### src/rtl/call_stack.sv
// call_stack: hardware return-address stack for the multicycle core.
// CALL (push) saves the fetch path's return address; RET (pop) loads the
// saved address into ret_addr for the PC mux. An operation fires once per
// rising edge of aux_push_pop. A push while full sets the sticky overflow
// flag, and a pop while empty sets the sticky underflow flag. Neither case
// touches the stored entries.
//
// Ports:
//   clk, reset          single clock; synchronous active-high reset
//   push, pop           CALL / RET decode levels from the control unit
//   aux_push_pop        operation strobe (edge-detected internally)
//   data_in             return address to save
//   ret_addr            last popped address (registered)
//   top                 current top entry, 0 when empty (observation only)
//   count               number of valid entries, 0..DEPTH
//   full, empty         decodes of count
//   overflow, underflow sticky error flags, cleared only by reset
module call_stack #(
  parameter int unsigned DATA_WIDTH = 32,
  parameter int unsigned DEPTH      = 8,
  parameter int unsigned ADDR_WIDTH = 3
) (
  input  logic                  clk,
  input  logic                  reset,
  input  logic                  push,
  input  logic                  pop,
  input  logic                  aux_push_pop,
  input  logic [DATA_WIDTH-1:0] data_in,
  output logic [DATA_WIDTH-1:0] ret_addr,
  output logic [DATA_WIDTH-1:0] top,
  output logic [ADDR_WIDTH:0]   count,
  output logic                  full,
  output logic                  empty,
  output logic                  overflow,
  output logic                  underflow
);

  localparam logic [ADDR_WIDTH:0] DepthVal = DEPTH[ADDR_WIDTH:0];

  logic [DATA_WIDTH-1:0] mem [DEPTH];
  logic [ADDR_WIDTH:0]   sp_q;
  logic                  stb_q;
  logic [DATA_WIDTH-1:0] ret_addr_q;
  logic                  overflow_q;
  logic                  underflow_q;

  logic                  go;
  logic                  do_push;
  logic                  do_pop;
  logic [ADDR_WIDTH-1:0] wr_idx;
  logic [ADDR_WIDTH-1:0] top_idx;

  // A strobe held high for several cycles still fires only one operation.
  assign go      = aux_push_pop & ~stb_q;
  assign do_push = go & push & ~pop;
  assign do_pop  = go & pop & ~push;

  assign full    = (sp_q == DepthVal);
  assign empty   = (sp_q == '0);

  // When sp == DEPTH the low bits are zero, so subtracting one wraps to the
  // last slot. That is the correct top index.
  assign wr_idx  = sp_q[ADDR_WIDTH-1:0];
  assign top_idx = sp_q[ADDR_WIDTH-1:0] - 1'b1;

  assign top       = empty ? '0 : mem[top_idx];
  assign count     = sp_q;
  assign ret_addr  = ret_addr_q;
  assign overflow  = overflow_q;
  assign underflow = underflow_q;

  always_ff @(posedge clk) begin
    if (reset) begin
      sp_q        <= '0;
      stb_q       <= 1'b0;
      ret_addr_q  <= '0;
      overflow_q  <= 1'b0;
      underflow_q <= 1'b0;
    end else begin
      stb_q <= aux_push_pop;
      if (do_push) begin
        if (full) overflow_q <= 1'b1;
        else      sp_q       <= sp_q + 1'b1;
      end else if (do_pop) begin
        if (empty) begin
          underflow_q <= 1'b1;
        end else begin
          ret_addr_q <= mem[top_idx];
          sp_q       <= sp_q - 1'b1;
        end
      end
    end
  end

  // Storage is never cleared. Stale entries stay hidden because top is
  // forced to 0 when the stack is empty.
  always_ff @(posedge clk) begin
    if (!reset && do_push && !full) begin
      mem[wr_idx] <= data_in;
    end
  end

endmodule
### config.mk
export PLATFORM = ihp-sg13g2
export DESIGN_NAME = call_stack
export DESIGN_NICKNAME = d
export VERILOG_FILES = /design/src/rtl/call_stack.sv
export SDC_FILE = /design/constraint.sdc
export NUM_CORES = 1
export LEC_CHECK = 0
export BUFFER_PORTS_ARGS = -buffer_cell sg13g2_buf_4
export CORE_MARGIN = 35
export CORE_UTILIZATION = 50
export DETAILED_ROUTE_END_ITERATION = 6
export PLACE_DENSITY = 0.73
export SLEW_MARGIN = 20
export SYNTH_ARGS = -nofsm -noshare
export SYNTH_HDL_FRONTEND = slang
export SYNTH_SLANG_ARGS = --single-unit
### constraint.sdc
create_clock -name clk -period 1.2 [get_ports clk]
set_input_delay 0.12 -clock clk [delete_from_list [all_inputs] [get_ports clk]]
set_output_delay 0.12 -clock clk [all_outputs]
set_load 0.05 [all_outputs]
==> metrics.md, run 1 <==
| Metric | Value |
|---|---|
| Critical Path Source Type | register |
| Area growth from synthesis to layout | 45.9% |
| Part of the cycle the worst path needs | 139% |
| Final Power | 24.1 mW |
| Worst EP required | 1.08 ns |
| Worst slew pin tran | 0.333 ns |
| Min Tclk post-route | 1.67 ns |
| Post-synthesis instance total | 1,199 |
| Row count | 58 |
| Vias in the first global route | 10,900 |
| I/O Buffers | 108 |
| Clk sinks | 295 |
| Worst skew pair latency | 0.31 ns |
| Hold wc startpoint | data_in[10] |
| Cts bufs inserted | 46 |
| Bufs on Longest Clock Path | 3 |
| Nets | 1,924 |
| Post-DP HPWL | 37,200 um |
| Most frequent cells in the layout | 295 x tiehi, 291 x dfrbpq_1, 260 x mux2_1 |
| Die Y | 295 um |
| Main combinational cell family by area after synthesis | multiplexers |
| Num ports | 109 |
| Initial Utilization | 51.3% |
| Die footprint | 86,900 um2 |
| Wire per inst | 31.1 um |
| Hold Vio Cnt, Final | 0 |
| Distinct cell type count after synthesis | 29 |
| Worst path bufs/invs | 5 |
| Power Dens Cells | 654 nW/um2 |
| DRC | 0 |
| Mapped Area | 25,300 um2 |
| Crit path max fanout | 5 |
| 1st-pass router iterations | 4 |
| Compound-Gate Fraction of Synth Area | 10.5% |
| Crit-path slowest cell | dfrbpq_2 |
| Clock-pin slew on the worst setup and hold paths | 0.03 ns |
| Total track usage | 7.63% |
| Setup tns final | -35.86 ns |
| Critical path arrival | 1.55 ns |
| Vias per std cell | 5.84 |
| Synth Warn # | 1 |
| LEAKAGE | 1190 nW |
| Placed cells | 1,678 |
| Crit path cell chain | buf_8, buf_1, buf_8, mux4_1, inv_1, a22oi_1, nand2_2, nor2_2, buf_8 |
| Die width | 295 um |
| Max Cap Viol | 0 |
| Clock Skews | 0.0137 ns |
| Synthesized flop and latch total | 295 |
| Cell family with the largest share of critical-path delay | buffers and inverters |
| CTS H-Tree Depth | 3 |
| Commonest non-fill, non-tap cell in the layout | tiehi |
| Fmax | 0.600 GHz |
| Post-route ant nets | 0 |
| Max_slew headroom | 86.7% |
| Routed vias | 11,000 |
| Placed Area | 30,600 um2 |
| Pins Over Slew Limit | 0 |
| Outcome | finished with violations |
| Post-synthesis simple-gate area fraction | 5.00% |
| Largest stage delay, worst path | 0.22 ns |
| Reg-to-reg startpoint | count[1] |
| GPL Wtd Cong | 0.521 |
| Max-fanout violation count | 0 |
| Final setup viols | 307 |
| Tapcell Cnt | 0 |
| Hold Crit Class | primary input to register |
| Hold slack | 0.0204 ns |
| First-pass GRT wire length | 77,500 um |
| Worst Setup End Kind | primary output |
| Setup slack after layout | -0.467 ns |
| Seq/Total Area, Yosys | 57.2% |
| CTS tree | done |
| Global route overflow | 0 |
| Diode count | 0 |
| Mux cell area share after synthesis | 20.2% |
| Crit path from | count[0] |
| Layout Cells excl Fill | 1,889 |
| Core footprint | 49,300 um2 |
| Initial drt markers | 567 |
| RSZ-0062 raised after global routing | true |
| Fin area | 36,900 um2 |
| Clock Root Buffer | buf_8 |
| Drt total wl | 58,800 um |
| WS Path Type | register to primary output |
| Failing checks | negative setup slack |
| Top cell by count, worst path | buf_8 |
| Xor/xnor cell area share of the yosys netlist | 0.115% |
| Ratio of cells with drive above 1 in the final layout | 22.9% |
| Initial antenna violation count | 0 |
| Largest net degree at the start of global routing | 9 |
| VDD IR-drop max | 7190 uV |
| Fillers | 1,745 |
| Syn_area_per_cell | 21.1 um2 |
==> registers in the layout (all words and copies together) (netlist names) <==
| register | count |
|---|---|
| count | 4 |
| mem | 256 |
| overflow | 1 |
| ret_addr | 32 |
| stb_q | 1 |
| underflow | 1 |
==> worst paths after layout <==
kind,end,slack (ns),cells past startpoint
min reg2reg,underflow,0.29,2
min,mem[0][10],0.02,3
max reg2reg,ret_addr[30],-0.43,14
max,top[11],-0.47,9
==> cell type report <==
cell class / count / area [um2] / area share, %
Inverter: 107 / 588 / 1.59
Tie cell: 295 / 2140 / 5.81
Multi-Input combinational cell: 675 / 9320 / 25.3
Sequential cell: 295 / 14500 / 39.2
Clock buffer: 49 / 2030 / 5.50
Clock inverter: 1 / 5.44 / 0.0148
Timing Repair Buffer: 467 / 8340 / 22.6
==> per-layer routing <==
layer   vias up  global-route usage, %  routed length (um)
Metal5        -                      0                  28
Metal4        5                0.00493                3080
Metal3      372                   12.1               24100
Metal2     5158                   19.1               31600
Metal1     5492                      -                   -
==> timing repair <==
action                                 in CTS  in global routing
hold buffers                               24                  2
gates resized for setup                   152                140
pin swaps                                  44                 49
setup buffers                              94                 66
endpoints found under the hold margin      24                  4
setup endpoints to repair                 213                323
==> worst reg2reg max path: cells and delay by family (launching register included) <==
family	cells	stage delay, ns
and+or+nand+nor	1	0.11
AOI/OAI and AO/OA	3	0.25
buffers and inverters	10	0.90
DFF	1	0.26
==> Yosys cell counts, drive strengths merged <==
cell type,count,area share [%]
nand2,34,1.0
nand3,5,0.18
a22oi,57,2.4
a221oi,26,1.5
dfrbpq,295,57
tiehi,1,0.029
inv,107,2.3
and2,7,0.25
nand2b,30,1.1
buf,121,4.7
nor3,6,0.33
or4,1,0.057
mux2,260,19
or3,1,0.050
and3,1,0.050
nor2,51,1.5
xnor2,2,0.11
nor2b,8,0.29
a21o,25,1.3
o21ai,85,3.1
a21oi,62,2.2
nor4,4,0.22
mux4,10,1.5
==> power breakdown <==
part	internal (mW)	total, mW	switching (mW)
combinational	0.821	1.66	0.840
sequential	14.0	14.2	0.152
clock	5.38	8.30	2.92
total	20.2	24.1	3.91
==> kinds of logic (layout without fill, tap and decap cells) <==
group	Yosys count	count (layout)
DFF	295	295
buffers and inverters	228	624
and+or+nand+nor	148	148
xor gates and xnor gates	2	2
muxes	270	270
other	1	295
AOI/OAI and AO/OA	255	255
==> per-stage QoR <==
step	setup slack [ns]	utilization, %
finish	-0.467	74.9
detailed placement	-0.369	62.1
CTS	-0.330	71.3
floorplan	-0.0160	-
global route	-0.560	74.9
global placement	-0.384	62.1
No activity file was read; power rests on OpenSTA's default activity.
==> inputs of run 2 (changes only) <==
- PLACE_DENSITY: 0.73 -> unset
- PLACE_DENSITY_LB_ADDON: unset -> 0.05
==> run 2 against run 1 <==
  * The run still ends with negative setup slack unresolved
  * Critical path type unchanged
  * Combinational power decreased by 8%
  * Design area decreased by 1.1%
  * Non-clock buffer count down 34
  * Critical path depth decreased by 1
  * Wire length fell by 11%
  * Worst hold slack hardly changed
  * Register-to-register slack better by 0.14 ns
  * Highest routed layer unchanged
  * Sequential share of layout area increased by 0.44 points
  * Flip-flop and latch count unchanged
  * Clock skew fell by 0.0034 ns
==> metrics.md, run 2 (synthesized netlist as in run 1, its figures left out) <==
| Metric | Value |
|---|---|
| Top reg by flops | mem |
| Largest net degree at the start of global routing | 9 (unchanged) |
| Failing checks | negative setup slack |
| Commonest non-fill, non-tap cell in the layout | tiehi |
| VDD IR-drop max | 8410 uV (+17%) |
| Crit-path slowest cell | dfrbpq_2 |
| Initial drt markers | 383 (-32%) |
| Num ports | 109 (unchanged) |
| Worst Hold Depth | 3 (unchanged) |
| Largest stage delay, worst path | 0.25 ns (+0.03 ns) |
| Vias in the first global route | 10,700 (-1.5%) |
| Layout Cells excl Fill | 1,855 (-1.8%) |
| Die width | 295 um (unchanged) |
| Hold wc startpoint | data_in[14] |
| Reg2Reg Setup Slack | -0.29 ns (+0.14 ns) |
| Outcome | finished with violations |
| Total track usage | 7.65% (+0.022 points) |
| Clock Root Buffer | buf_8 |
| Max-fanout violation count | 0 (unchanged) |
| Worst r2r path cells | 13 (-1) |
| Initial Utilization | 51.3% (unchanged) |
| Cell family with the largest share of critical-path delay | buffers and inverters |
| Clock-pin slew on the worst setup and hold paths | 0.03 ns (about the same) |
| Most frequent cells in the layout | 295 x tiehi, 291 x dfrbpq_1, 259 x mux2_1 |
| Core footprint | 49,300 um2 (unchanged) |
| Global route overflow | 0 (unchanged) |
| Sequential cell area | 14,500 um2 (unchanged) |
| Post-DP HPWL | 37,600 um (+1.0%) |
| I/O Buffers | 108 (unchanged) |
| LEAKAGE | 1170 nW (-1.9%) |
| Top cell by count, worst path | buf_8 |
| Worst Hold End | mem[0][14] |
| Placed cells | 1,686 (+0.48%) |
| Drt total wl | 52,300 um (-11%) |
| Area occupied by multi-input gates | 9420 um2 (+1.1%) |
| Area growth from synthesis to layout | 44.3% |
| Post-Route Utilization | 74.0% (-0.84 points) |
| Reg-to-reg startpoint | count[0] |
| GPL Wtd Cong | 0.512 (-1.8%) |
| Critical path arrival | 1.41 ns (-0.14 ns) |
| Worst Setup End Kind | primary output |
| Worst skew pair latency | 0.31 ns (about the same) |
| First-pass GRT wire length | 77,800 um (+0.29%) |
| Crit path max fanout | 7 (+2) |
| Tapcell Cnt | 0 (unchanged) |
| Fillers | 1,945 (+11%) |
| Vias per std cell | 5.44 (-6.8%) |
| Hold Vio Cnt, Final | 0 (unchanged) |
| Pins Over Slew Limit | 0 (unchanged) |
| Max_slew headroom | 88.6% (+1.8 points) |
| Routed vias | 10,100 (-8.4%) |
| Critical Path Source Type | register |
| Final setup viols | 310 (+0.98%) |
| Nets | 1,890 (-1.8%) |
| Part of the cycle the worst path needs | 128% (-11 points) |
| Worst slew pin tran | 0.287 ns (-0.0460 ns) |
| Max Cap Viol | 0 (unchanged) |
| RSZ-0062 raised after global routing | true |
| Crit path from | count[0] |
| CTS tree | done |
| Power Dens Cells | 655 nW/um2 (+0.11%) |
| Worst path bufs/invs | 4 (-1) |
| Final Power | 23.9 mW (-1.0%) |
| Hold Crit Class | primary input to register |
| Worst EP required | 1.08 ns (about the same) |
| Crit path cell chain | buf_2, nor2_2, buf_8, buf_8, a21oi_2, a22oi_1, nor2_2, buf_8 |
| Die Y | 295 um (unchanged) |
| Die footprint | 86,900 um2 (unchanged) |
| Post-route ant nets | 0 (unchanged) |
| Cts bufs inserted | 46 (unchanged) |
| Bufs on Longest Clock Path | 3 (unchanged) |
| 1st-pass router iterations | 4 (unchanged) |
| WS Path Type | register to primary output |
| Setup slack after layout | -0.335 ns (+0.132 ns) |
| Diode count | 0 (unchanged) |
| Max reg flops | 256 (unchanged) |
| Clk sinks | 295 (unchanged) |
| Clock Skews | 0.0103 ns (-0.00341 ns) |
| Ratio of cells with drive above 1 in the final layout | 24.2% (+1.2 points) |
| Min Tclk post-route | 1.53 ns (-0.132 ns) |
| CTS H-Tree Depth | 3 (unchanged) |
| Fmax | 0.651 GHz (+8.6%) |
| Reg-to-Reg End | ret_addr[11] |
| Initial antenna violation count | 0 (unchanged) |
| Wire per inst | 28.2 um (-9.5%) |
| DRC | 0 (unchanged) |
| Row count | 58 (unchanged) |
[run 2: cell types whose count changed in the layout (fill, tap and decap cells not counted), sizes merged]
cell and change:
buf -29, dlygate4sd3 -5
[run 2: tightest hold or removal path, stage by stage]
cell and delay [ns]:
buf_4 0.09, nand2_2 0.03, o21ai_1 0.04
[run 2: what timing repair did]
| action | CTS | global route |
|---|---|---|
| pin swaps | 60 | 58 |
| setup buffers | 89 | 39 |
| resized for setup | 176 | 116 |
| endpoints found under the hold margin | 19 | 2 |
| gates cloned | 0 | 0 |
| hold buffers | 19 | 2 |
| setup endpoints to repair | 275 | 323 |
[run 2: cell type report]
type,count,area share (%)
Tie cell,295,5.87
Multi-Input combinational cell,675,25.8
Inverter,107,1.61
Timing Repair Buffer,433,21.5
Clock inverter,1,0.0149
Clock buffer,49,5.56
Sequential cell,295,39.7
[run 2: worst max path at each step]
stage | to | slack (ns) | cells after the start
finish | top[16] | -0.33 | 8
global route | top[16] | -0.45 | 8
detailed placement | ret_addr[15] | -0.21 | 7
global placement | ret_addr[15] | -0.22 | 7
CTS | top[25] | -0.36 | 6
floorplan | top[21] | -0.02 | 7
[run 2: metrics by stage]
| stage | hold WS [ns] | setup WS, ns | instance area (um2) | TNS [ns] |
|---|---|---|---|---|
| 2_1_floorplan | 0.210 | -0.0160 | 27700 | -0.171 |
| 4_1_cts | 0.000356 | -0.361 | 35100 | -24.14 |
| 6_report | 0.0201 | -0.335 | 36500 | -31.18 |
| 3_5_place_dp | 0.284 | -0.211 | 30700 | -19.20 |
| 5_1_grt | 0.00162 | -0.452 | 36500 | -51.72 |
| 3_3_place_gp | 0.279 | -0.219 | 30700 | -17.56 |
[run 2: routing by layer]
layer	track usage [%]	up-vias	wire length [um]
Metal3	12.3	185	22400
Metal5	0	-	1
Metal2	19.0	4486	28800
Metal4	0	2	1050
Metal1	-	5423	-
[run 2: power by group]
group          switching (mW)  internal (mW)
clock                    2.83           5.38
combinational           0.763          0.758
sequential              0.136           14.0
total                    3.73           20.1
==> inputs of run 3 (changes only) <==
- PLACE_DENSITY: unset -> 0.74
- PLACE_DENSITY_LB_ADDON: 0.05 -> unset
==> run 3 against run 2 <==
  * The flow still finishes with violations (negative setup slack)
  * Clock-buffer cell count did not move
  * Wire length rose by 10%
  * Flip-flop and latch count did not move
  * Critical endpoint is now top[21]
  * Critical path type unchanged
  * Register-to-register slack got worse by 0.10 ns
==> metrics.md, run 3 (synthesized netlist as in run 1, its figures left out) <==
| Metric | Value |
|---|---|
| Initial Utilization | 51.3% (unchanged) |
| Max reg flops | 256 (unchanged) |
| Worst slew pin tran | 0.255 ns (-0.0320 ns) |
| Failing checks | negative setup slack |
| CTS tree | done |
| Most frequent cells in the layout | 295 x tiehi, 291 x dfrbpq_1, 259 x mux2_1 |
| I/O Buffers | 108 (unchanged) |
| Vias in the first global route | 11,100 (+3.3%) |
| Outcome | finished with violations |
| Die width | 295 um (unchanged) |
| Vias per std cell | 5.82 (+6.9%) |
| Post-route ant nets | 0 (unchanged) |
| Top reg by flops | mem |
| Cts bufs inserted | 46 (unchanged) |
| Worst EP required | 1.08 ns (about the same) |
| Critical Path Source Type | register |
| Part of the cycle the worst path needs | 140% (+12 points) |
| Bufs on Longest Clock Path | 3 (unchanged) |
| Hold Vio Cnt, Final | 0 (unchanged) |
| Fmax | 0.597 GHz (-8.4%) |
| Worst r2r path cells | 11 (-2) |
| Initial drt markers | 505 (+32%) |
| Ratio of cells with drive above 1 in the final layout | 23.4% (-0.72 points) |
| Initial antenna violation count | 0 (unchanged) |
| Worst Setup End Kind | primary output |
| Routed vias | 10,900 (+8.2%) |
| Commonest non-fill, non-tap cell in the layout | tiehi |
| Clk sinks | 295 (unchanged) |
| Die footprint | 86,900 um2 (unchanged) |
| DRC | 0 (unchanged) |
| Post-Route Utilization | 74.9% (+0.83 points) |
| Crit path from | count[0] |
| Largest net degree at the start of global routing | 9 (unchanged) |
| Min Tclk post-route | 1.68 ns (+0.141 ns) |
| Clock-pin slew on the worst setup and hold paths | 0.03 ns (about the same) |
| Num ports | 109 (unchanged) |
| Drt total wl | 57,600 um (+10%) |
| Die Y | 295 um (unchanged) |
| Total track usage | 7.92% (+0.27 points) |
| 1st-pass router iterations | 4 (unchanged) |
| Core footprint | 49,300 um2 (unchanged) |
| Max_slew headroom | 89.8% (+1.3 points) |
| Setup slack after layout | -0.476 ns (-0.141 ns) |
| Pins Over Slew Limit | 0 (unchanged) |
| Reg-to-reg startpoint | count[0] |
| Worst Hold Depth | 2 (-1) |
| Crit path max fanout | 8 (+1) |
| Global route overflow | 0 (unchanged) |
| RSZ-0062 raised after global routing | true |
| Hold wc startpoint | data_in[18] |
| Max-fanout violation count | 0 (unchanged) |
| LEAKAGE | 1180 nW (+1.4%) |
| First-pass GRT wire length | 80,600 um (+3.6%) |
| Final setup viols | 315 (+1.6%) |
| Dpl ws | -0.312 ns (-0.101 ns) |
| Max Cap Viol | 0 (unchanged) |
| Nets | 1,913 (+1.2%) |
| Critical path arrival | 1.56 ns (+0.15 ns) |
| WS Path Type | register to primary output |
| Post-DP HPWL | 38,000 um (+1.1%) |
| Power Dens Cells | 653 nW/um2 (-0.34%) |
| Tapcell Cnt | 0 (unchanged) |
| CTS H-Tree Depth | 3 (unchanged) |
| Diode count | 0 (unchanged) |
| Row count | 58 (unchanged) |
| Area growth from synthesis to layout | 45.9% |
| Clock Root Buffer | buf_8 |
| Worst skew pair latency | 0.32 ns (about the same) |
| GPL Wtd Cong | 0.522 (+1.9%) |
| Clock Skews | 0.0138 ns (+0.00355 ns) |
| Wire per inst | 30.7 um (+8.8%) |
| Hold Crit Class | primary input to register |
| VDD IR-drop max | 5660 uV (-33%) |
run 3: changes by cell type in the layout (fill, tap and decap cells not counted), sizes merged:
cell,previous run,this run
buf,461,476
dlygate4sd3,21,29
run 3: report_power, final:
group	switching [mW]	total (mW)	internal (mW)
Sequential	0.149	14.2	14.0
Combinational	0.819	1.62	0.805
Clock	2.90	8.28	5.38
Total	3.87	24.1	20.2
run 3: layout make-up:
class	count	area, um2
inverters	107	582
clock buffers	49	2030
fillers	1775	12400
tie cells	295	2140
multi-input cells	675	9340
repair buffers	456	8320
clock inverters	1	5.44
flip-flops and latches	295	14500
run 3: critical path, stage by stage (launching register included):
cell      delay, ns
dfrbpq_2       0.23
buf_2          0.14
buf_2          0.13
o21ai_1        0.11
a221oi_1       0.19
a22oi_1        0.18
nor2_2         0.10
buf_4          0.14
run 3: metal layers:
| metal | wire length, um | GRT usage, % | vias to the layer above |
|---|---|---|---|
| Metal1 | - | - | 5479 |
| Metal2 | 30700 | 19.6 | 5096 |
| Metal5 | 0 | 0 | - |
| Metal3 | 24300 | 12.7 | 353 |
| Metal4 | 2580 | 0.0591 | 0 |
run 3: final timing paths:
kind,end,slack [ns]
max,top[21],-0.48
min reg2reg,ret_addr[11],0.30
min,mem[5][18],0.04
max reg2reg,count[2],-0.39
run 3: repair_timing:
item                                    CTS  global route
pin swaps                                59            65
setup buffers                           101            49
hold endpoints to repair                 25             9
endpoints found under the setup margin  315           324
hold buffers                             25             4
gates resized for setup                 179           122
run 3: per-stage QoR:
step	TNS, ns	instances	power (mW)	cell area (um2)	hold slack [ns]
after floorplan	-0.171	1493	15.1	27700	0.210
after global placement	-2.86	1682	15.5	30800	0.284
after detailed placement	-49.91	1685	15.5	30800	0.283
after CTS	-17.33	1849	23.9	35500	0.000193
after global routing	-61.21	1878	24.6	36900	-0.00166
final	-38.15	1878	24.1	36900	0.0371
